### src/rtl/mmlc_pkg.sv
// Shared types for the multi-mode limit counter: FSM states and limit update direction.
package mmlc_pkg;

  typedef enum logic [0:0] {
    IDLE = 1'b0,
    RUN  = 1'b1
  } state_e;

  typedef enum logic [0:0] {
    SHRINK = 1'b0,
    GROW   = 1'b1
  } mode_e;

endpackage

### src/rtl/mmlc_limit_step.sv
// Combinational per-pass limit update: computes the next terminal count and flags
// the pass that ends the sequence.
module mmlc_limit_step
  import mmlc_pkg::*;
#(
  parameter int WIDTH = 4
) (
  input  logic [WIDTH-1:0] cur_limit,
  input  logic [WIDTH-1:0] step,
  input  mode_e            mode,
  output logic [WIDTH-1:0] next_limit,
  output logic             terminal
);

  logic [WIDTH:0] sum_s;

  // The extra sum bit flags a grow result above the largest WIDTH-bit value.
  always_comb begin
    sum_s      = {1'b0, cur_limit} + {1'b0, step};
    next_limit = cur_limit;
    terminal   = 1'b0;
    case (mode)
      GROW: begin
        terminal   = sum_s[WIDTH];
        next_limit = sum_s[WIDTH-1:0];
      end
      SHRINK: begin
        terminal   = (cur_limit <= step);
        next_limit = cur_limit - step;
      end
      default: begin
        terminal   = 1'b1;
        next_limit = cur_limit;
      end
    endcase
  end

endmodule

### src/rtl/multi_mode_limit_counter.sv
// Up-counter whose terminal count shrinks or grows by a step after each pass,
// with pause, abort, auto-reload and pass/sequence completion strobes.
module multi_mode_limit_counter
  import mmlc_pkg::*;
#(
  parameter int WIDTH = 4
) (
  input  logic             clk,
  input  logic             rst,
  input  logic             start,
  input  logic             stop,
  input  logic             en,
  input  logic             mode,
  input  logic             auto_reload,
  input  logic [WIDTH-1:0] limit_init,
  input  logic [WIDTH-1:0] step,
  output logic [WIDTH-1:0] count,
  output logic [WIDTH-1:0] cur_limit,
  output logic             busy,
  output logic             pass_done,
  output logic             seq_done,
  output logic             cfg_err
);

  state_e           state_q, state_d;
  mode_e            mode_q, mode_d;
  logic [WIDTH-1:0] count_q, count_d;
  logic [WIDTH-1:0] cur_limit_q, cur_limit_d;
  logic [WIDTH-1:0] init_q, init_d;
  logic [WIDTH-1:0] step_q, step_d;
  logic             reload_q, reload_d;
  logic             busy_q, busy_d;
  logic             pass_done_q, pass_done_d;
  logic             seq_done_q, seq_done_d;
  logic             cfg_err_q, cfg_err_d;
  logic [WIDTH-1:0] next_limit_s;
  logic             terminal_s;

  mmlc_limit_step #(.WIDTH(WIDTH)) u_limit_step (
    .cur_limit  (cur_limit_q),
    .step       (step_q),
    .mode       (mode_q),
    .next_limit (next_limit_s),
    .terminal   (terminal_s)
  );

  // Next-state logic: stop outranks everything but reset; pulses default low.
  always_comb begin
    state_d     = state_q;
    mode_d      = mode_q;
    count_d     = count_q;
    cur_limit_d = cur_limit_q;
    init_d      = init_q;
    step_d      = step_q;
    reload_d    = reload_q;
    pass_done_d = 1'b0;
    seq_done_d  = 1'b0;
    cfg_err_d   = 1'b0;
    if (stop) begin
      state_d = IDLE;
      count_d = {WIDTH{1'b0}};
    end else begin
      case (state_q)
        IDLE: begin
          count_d = {WIDTH{1'b0}};
          if (start) begin
            if ((limit_init == {WIDTH{1'b0}}) || (step == {WIDTH{1'b0}})) begin
              cfg_err_d = 1'b1;
            end else begin
              state_d     = RUN;
              init_d      = limit_init;
              step_d      = step;
              mode_d      = mode_e'(mode);
              reload_d    = auto_reload;
              cur_limit_d = limit_init;
            end
          end else begin
            state_d = IDLE;
          end
        end
        RUN: begin
          if (en) begin
            if (count_q < cur_limit_q) begin
              count_d = count_q + {{(WIDTH-1){1'b0}}, 1'b1};
            end else begin
              count_d     = {WIDTH{1'b0}};
              pass_done_d = 1'b1;
              if (terminal_s) begin
                seq_done_d = 1'b1;
                if (reload_q) begin
                  cur_limit_d = init_q;
                end else begin
                  state_d = IDLE;
                end
              end else begin
                cur_limit_d = next_limit_s;
              end
            end
          end else begin
            count_d = count_q;
          end
        end
        default: begin
          state_d = IDLE;
          count_d = {WIDTH{1'b0}};
        end
      endcase
    end
    busy_d = (state_d == RUN);
  end

  // State, configuration and output registers with synchronous reset.
  always_ff @(posedge clk) begin
    if (rst) begin
      state_q     <= IDLE;
      mode_q      <= SHRINK;
      count_q     <= {WIDTH{1'b0}};
      cur_limit_q <= {WIDTH{1'b0}};
      init_q      <= {WIDTH{1'b0}};
      step_q      <= {WIDTH{1'b0}};
      reload_q    <= 1'b0;
      busy_q      <= 1'b0;
      pass_done_q <= 1'b0;
      seq_done_q  <= 1'b0;
      cfg_err_q   <= 1'b0;
    end else begin
      state_q     <= state_d;
      mode_q      <= mode_d;
      count_q     <= count_d;
      cur_limit_q <= cur_limit_d;
      init_q      <= init_d;
      step_q      <= step_d;
      reload_q    <= reload_d;
      busy_q      <= busy_d;
      pass_done_q <= pass_done_d;
      seq_done_q  <= seq_done_d;
      cfg_err_q   <= cfg_err_d;
    end
  end

  assign count     = count_q;
  assign cur_limit = cur_limit_q;
  assign busy      = busy_q;
  assign pass_done = pass_done_q;
  assign seq_done  = seq_done_q;
  assign cfg_err   = cfg_err_q;

endmodule

### config.mk
export PLATFORM = ihp-sg13g2
export DESIGN_NAME = multi_mode_limit_counter
export DESIGN_NICKNAME = d
export VERILOG_FILES = /design/src/rtl/mmlc_pkg.sv /design/src/rtl/mmlc_limit_step.sv /design/src/rtl/multi_mode_limit_counter.sv
export SDC_FILE = /design/constraint.sdc
export NUM_CORES = 1
export LEC_CHECK = 0
export BUFFER_PORTS_ARGS = -buffer_cell sg13g2_buf_4
export CORE_MARGIN = 24
export CORE_UTILIZATION = 40
export DETAILED_ROUTE_END_ITERATION = 10
export GPL_TIMING_DRIVEN = 0
export PLACE_DENSITY_LB_ADDON = 0.05
export SLEW_MARGIN = 25
export SYNTH_ARGS = -nofsm -noshare
export SYNTH_HDL_FRONTEND = slang
export SYNTH_SLANG_ARGS = --single-unit
export TNS_END_PERCENT = 100
### constraint.sdc
create_clock -name clk -period 4.1 [get_ports clk]
set_clock_uncertainty 0.15 [all_clocks]
set_input_delay 0.41 -clock clk [delete_from_list [all_inputs] [get_ports clk]]
set_output_delay 0.41 -clock clk [all_outputs]
set_load 0.01 [all_outputs]
# Word level (Yosys, flattened, before mapping)
# Index checks and enable logic that the tools add are counted.
word_totals:
  out_inout_bits: 12
  ff_bits: 22
  input_bits: 15
classes:
  n_eq_ne: 5
  n_reduce_logical: 9
  n_bitwise: 6
  addsub: 3
  order_cmp: 2
  muxes: 22
op_table:
  columns: ["operator", "count"]
  rows:
  - ["$mux W4", 8]
  - ["$pmux W4 S2", 3]
  - ["$mux W1", 9]
  - ["$logic_not A4 Y1", 2]
  - ["$ne A2 B2 Y1 const B", 4]
  - ["$reduce_or A4 Y1", 2]
  - ["$not A1 Y1", 6]
  - ["$reduce_and A6 Y1", 1]
  - ["$add A4 B4 Y5", 1]
  - ["$reduce_or A5 Y1", 1]
  - ["$add A4 B1 Y4 const B", 1]
  - ["$le A4 B4 Y1", 1]
  - ["$lt A4 B4 Y1", 1]
  - ["$pmux W1 S2", 2]
  - ["$reduce_and A4 Y1", 1]
  - ["$sub A4 B4 Y4", 1]
  - ["$ne A3 B3 Y1 const B", 1]
  - ["$reduce_or A2 Y1", 1]
  - ["$logic_or A1 B1 Y1", 1]

# Depth between registers and ports, before layout
logic_depth:
  word_depth: 6
  ltp_mapped: 10
  mapped_depth_nobuf: 8

# Cells and area by module
# A second synthesis with hierarchy kept.
hier_totals:
  cells_unflattened: 194
  hier_area_um2: 2772.2
by_module_without_submodules:
  columns: ["mod", "cells_per_inst", "area_per_inst_um2", "seq_area_each_um2", "n_inst"]
  rows:
  - ["multi_mode_limit_counter", 131, 2130.1, 1077.8, 1]
  - ["mmlc_limit_step", 63, 642.1, 0.0, 1]

# Worst setup path before layout
# OpenSTA, ideal clock, no wires.
synth_path:
  path_kind: "reg-to-reg"
  from: "register cur_limit_q[0] (netlist: cur_limit[0])"
  to: "register cur_limit_q[2] (netlist: cur_limit[2])"
  setup_slack_ps: 2675
  path_buffers: 1
  path_stages_with_launch: 10
  arrival_time_ps: 1158
  cell_sequence: "dfrbpq_1 -> buf_8 -> nor2b_1 -> o21ai_1 -> a21oi_2 -> a21oi_2 -> nand3_1 -> mux2_1 -> a221oi_1 -> a21o_1"
synth_via:
  elab_chain_cells: 6
  elab_cells_between_ends: 13
synth_rtl:
  columns: ["element", "line_no", "text"]
  rows:
  - ["start, declared", "multi_mode_limit_counter.sv:28", "logic [WIDTH-1:0] cur_limit_q, cur_limit_d;"]
  - ["start signal, assigned", "multi_mode_limit_counter.sv:118", "cur_limit_q <= {WIDTH{1'b0}};"]
  - ["start signal, assigned", "multi_mode_limit_counter.sv:130", "cur_limit_q <= cur_limit_d;"]
  - ["$sub A4 B4 Y4 (tied with other cells)", "mmlc_limit_step.sv:29", "next_limit = cur_limit - step;"]
  - ["$pmux W4 S2 or $pmux W1 S2 (tied branches)", "mmlc_limit_step.sv:22", "case (mode)"]
  - ["$mux W4", "multi_mode_limit_counter.sv:88", "if (terminal_s) begin"]
  - ["$mux W4", "multi_mode_limit_counter.sv:83", "if (count_q < cur_limit_q) begin"]
  - ["$mux W4", "multi_mode_limit_counter.sv:82", "if (en) begin"]
  - ["$pmux W4 S2", "multi_mode_limit_counter.sv:63", "case (state_q)"]
# Several ways; a longest one is shown, not always the timed one. The select of a mux whose other input is x is not followed.
# A chain may end at the register's enable or synchronous reset.

# Worst setup path after layout
# Ends and elaborated chain as after synthesis.

==> insert_results.sql <==
INSERT INTO impl_metrics (metric_group, metric, value, unit) VALUES
('route', 'metal3_wirelength', '2665', 'um'),
('sta', 'maxSlewViolCount', '0', ''),
('layout', 'fillCellCount', '413', ''),
('job', 'cap_violations', '0', ''),
('worst_setup_path', 'capture_point_of_the_worst_reg_to_reg_path', 'cur_limit[2]$_SDFFE_PP0P_', ''),
('worst_setup_path', 'critical_path.startpoint_type', 'flip-flop', ''),
('die', 'dieWidth', '131.7', 'um'),
('clock_network', 'cts-hold-fix-buffers', '0', ''),
('worst_setup_path', 'worst-setup-path-type', 'reg -> reg', ''),
('worst_setup_path', 'crit_fanout', '8', ''),
('grt', 'globalRouteTotalUtil', '4.506', '%'),
('route', 'max_used_layer', 'Metal4', ''),
('min_path', 'hold_start', 'init_q[0]$_SDFFE_PP0P_', ''),
('grt', 'grt_max_degree', '9', ''),
('die', 'floorplan.rows', '21', ''),
('sta', 'timing.final.crit_share', '42.59', '%'),
('worst_setup_path', 'timing.critical_path.from', 'cur_limit[0]$_SDFFE_PP0P_', ''),
('placed_design', 'last_weighted_congestion_value_of_the_routability_driven_placer', '0.4959', ''),
('yosys', 'ys_seq_elements', '22', ''),
('yosys', 'netlist_area', '0.002800', 'mm^2'),
('worst_setup_path', 'critical_path_buf_inv_count', '2', ''),
('worst_setup_path', 'cp_top_family', 'compound AO/OA/AOI/OAI gates', ''),
('sta', 'tightestPinTransition', '0.2740', 'ns'),
('worst_setup_path', 'cpPeakStageDelay', '0.22', 'ns'),
('route', 'finalWirelength', '5541', 'um'),
('route', 'post_dr_wirelength_cell', '21.07', 'um'),
('clock_network', 'clockBufferDepth', '2', ''),
('sta', 'tns', '0', 'ns'),
('grt', 'first_global_vias', '1531', ''),
('sta', 'fmaxAchievable', '572.7', 'MHz'),
('clock_network', 'tritoncts_num_sinks', '22', ''),
('worst_setup_path', 'timing.critical_path.arrival', '1.67', 'ns'),
('layout', 'layout-area-overhead-vs-synth', '24.76', '%'),
('layout', 'mostFrequentLayoutCells', '33 x buf_4, 22 x dfrbpq_1, 22 x tiehi, 21 x a21oi_1, 19 x nor2_1', ''),
('layout', 'num_antenna_cells', '0', ''),
('worst_setup_path', 'crit_path_most_repeated_cell', 'o21ai_1', ''),
('die', 'design.die.area', '0.01733', 'mm^2'),
('clock_network', 'cts-buffers-inserted', '5', ''),
('die', 'floorplan.initialDensity', '42.23', '%'),
('worst_setup_path', 'reg2reg_depth', '10', ''),
('die', 'floorplan.tapcells', '0', ''),
('layout', 'drive_gt1_share', '16.73', '%'),
('yosys', 'post_synth_inst_count', '198', ''),
('yosys', 'synthesis.area_per_instance', '14.14', 'um^2'),
('worst_setup_path', 'crit_path_cell_trace', 'buf_8 -> buf_1 -> a22oi_1 -> o21ai_1 -> o21ai_1 -> o21ai_1 -> nand3_1 -> mux2_1 -> a221oi_1 -> a21o_1', ''),
('clock_network', 'tritoncts', 'built', ''),
('power_and_ir_drop', 'power_density', '139.8', 'mW/mm^2'),
('status', 'status', 'completed', ''),
('sta', 'grt_setup_unrepaired', 'false', ''),
('clock_network', 'worstSkewPairLatency', '0.19', 'ns'),
('worst_setup_path', 'critical_path.endpoint_type', 'flip-flop', ''),
('route', 'dr_vias', '1455', ''),
('grt', 'global_route.overflow_total', '0', ''),
('power_and_ir_drop', 'irDropWorstVdd', '2.193', 'mV'),
('die', 'core_area', '0.006630', 'mm^2'),
('route', 'route.detailed.vias_per_inst', '5.532', ''),
('clock_network', 'cts-root-buf', 'buf_4', ''),
('worst_setup_path', 'launch_point_of_the_worst_reg_to_reg_path', 'cur_limit[0]$_SDFFE_PP0P_', ''),
('placed_design', 'io_buffer_count', '26', ''),
('layout', 'finalNetCount', '278', ''),
('worst_setup_path', 'crit_cells', '10', ''),
('yosys', 'synthesis.yosys.warnings', '1', ''),
('route', 'drc', '0', ''),
('placed_design', 'hpwl', '4524', 'um'),
('die', 'die_height', '131.7', 'um'),
('yosys', 'ys.flop_type', 'dfrbpq_1', ''),
('layout', 'commonest_non_fill_non_tap_cell_in_the_layout', 'buf_4', ''),
('yosys', 'synth-seq-area-share', '38.50', '%'),
('sta', 'max-slew-margin-rel', '89.07', '%'),
('worst_setup_path', 'rrSetupSlack', '2.35', 'ns'),
('min_path', 'timing.hold.worst.class', 'reg -> reg', '');
-- cell type report --
type	count	area, um^2	share of cell area, %
Multi-Input combinational cell	155	1502	43.01
Sequential cell	22	1078	30.86
Timing Repair Buffer	37	457.2	13.09
Buffer	12	168.7	4.831
Tie cell	22	159.7	4.571
Clock buffer	5	72.58	2.078
Inverter	8	43.55	1.247
Clock inverter	2	10.89	0.3117
-- worst min-delay path, cell delays in order, from the launching register on --
cell,delay [ns]
dfrbpq_1,0.18
nand2b_1,0.04
a21oi_1,0.05
-- state kept, by name, indices dropped and copies added (netlist names) --
signal / cells
busy: 1
cfg_err: 1
count: 4
cur_limit: 4
init_q: 4
mode_q: 1
pass_done: 1
reload_q: 1
seq_done: 1
step_q: 4
-- metal layers --
layer,up-vias,global-route usage [%]
Metal5,-,0
Metal4,0,0
Metal3,23,7.685
Metal2,623,10.65
Metal1,809,-
-- power breakdown --
group	internal [mW]	total [mW]	switching (mW)
sequential	0.299	0.303	0.00360
combinational	0.0447	0.0905	0.0457
clock	0.0464	0.0950	0.0484
total	0.391	0.488	0.0977
-- worst min path at each step --
stage                             endpoint  slack [ns]  cells past startpoint
CTS                 init_q[3]$_SDFFE_PP0P_        0.16                      2
floorplan           init_q[3]$_SDFFE_PP0P_        0.13                      2
global route         count[2]$_SDFFE_PP0P_        0.18                      2
global placement    init_q[0]$_SDFFE_PP0P_        0.14                      2
finish              init_q[0]$_SDFFE_PP0P_        0.16                      2
detailed placement  init_q[3]$_SDFFE_PP0P_        0.15                      2
-- metrics by stage --
stage	worst slack [ns]	cells	utilization, %
3_3_place_gp	2.416	245	50.22
6_report	2.354	263	52.68
2_1_floorplan	2.675	219	-
3_5_place_dp	2.378	256	51.42
5_1_grt	2.186	263	52.68
4_1_cts	2.354	263	52.68
-- Yosys cell counts, types with 2 or more instances --
cell | n | share of area, %
a22oi_1 | 5 | 1.9
buf_1 | 5 | 1.3
xor2_1 | 2 | 1.0
mux2_2 | 3 | 2.1
and2_1 | 4 | 1.3
nand3b_1 | 2 | 0.91
inv_1 | 8 | 1.6
o21ai_1 | 18 | 5.8
nor2b_1 | 12 | 3.9
nor3_1 | 8 | 2.6
a21o_1 | 4 | 1.8
nand2b_1 | 15 | 4.9
dfrbpq_1 | 22 | 38
and3_1 | 3 | 1.4
nor2_1 | 19 | 4.9
nand3_1 | 2 | 0.65
a21oi_2 | 2 | 1.0
a221oi_1 | 4 | 2.1
buf_8 | 4 | 3.4
xnor2_1 | 4 | 2.1
a21oi_1 | 21 | 6.8
nand2_1 | 18 | 4.7
nor4_1 | 4 | 1.6
buf_4 | 2 | 1.0
nand4_1 | 2 | 0.78
-- logic make-up (layout without fill, tap and decap cells) --
logic type	after synthesis	in the layout	synth area share (%)
XOR/XNOR	6	6	3.111
buffers and inverters	20	64	7.583
AO/OA/AOI/OAI	54	54	19.50
other	1	22	0.2593
AND/OR/NAND/NOR	91	91	28.26
multiplexers	4	4	2.787
flip-flops	22	22	38.50
Note: power is estimated with default switching activity, not from simulation.
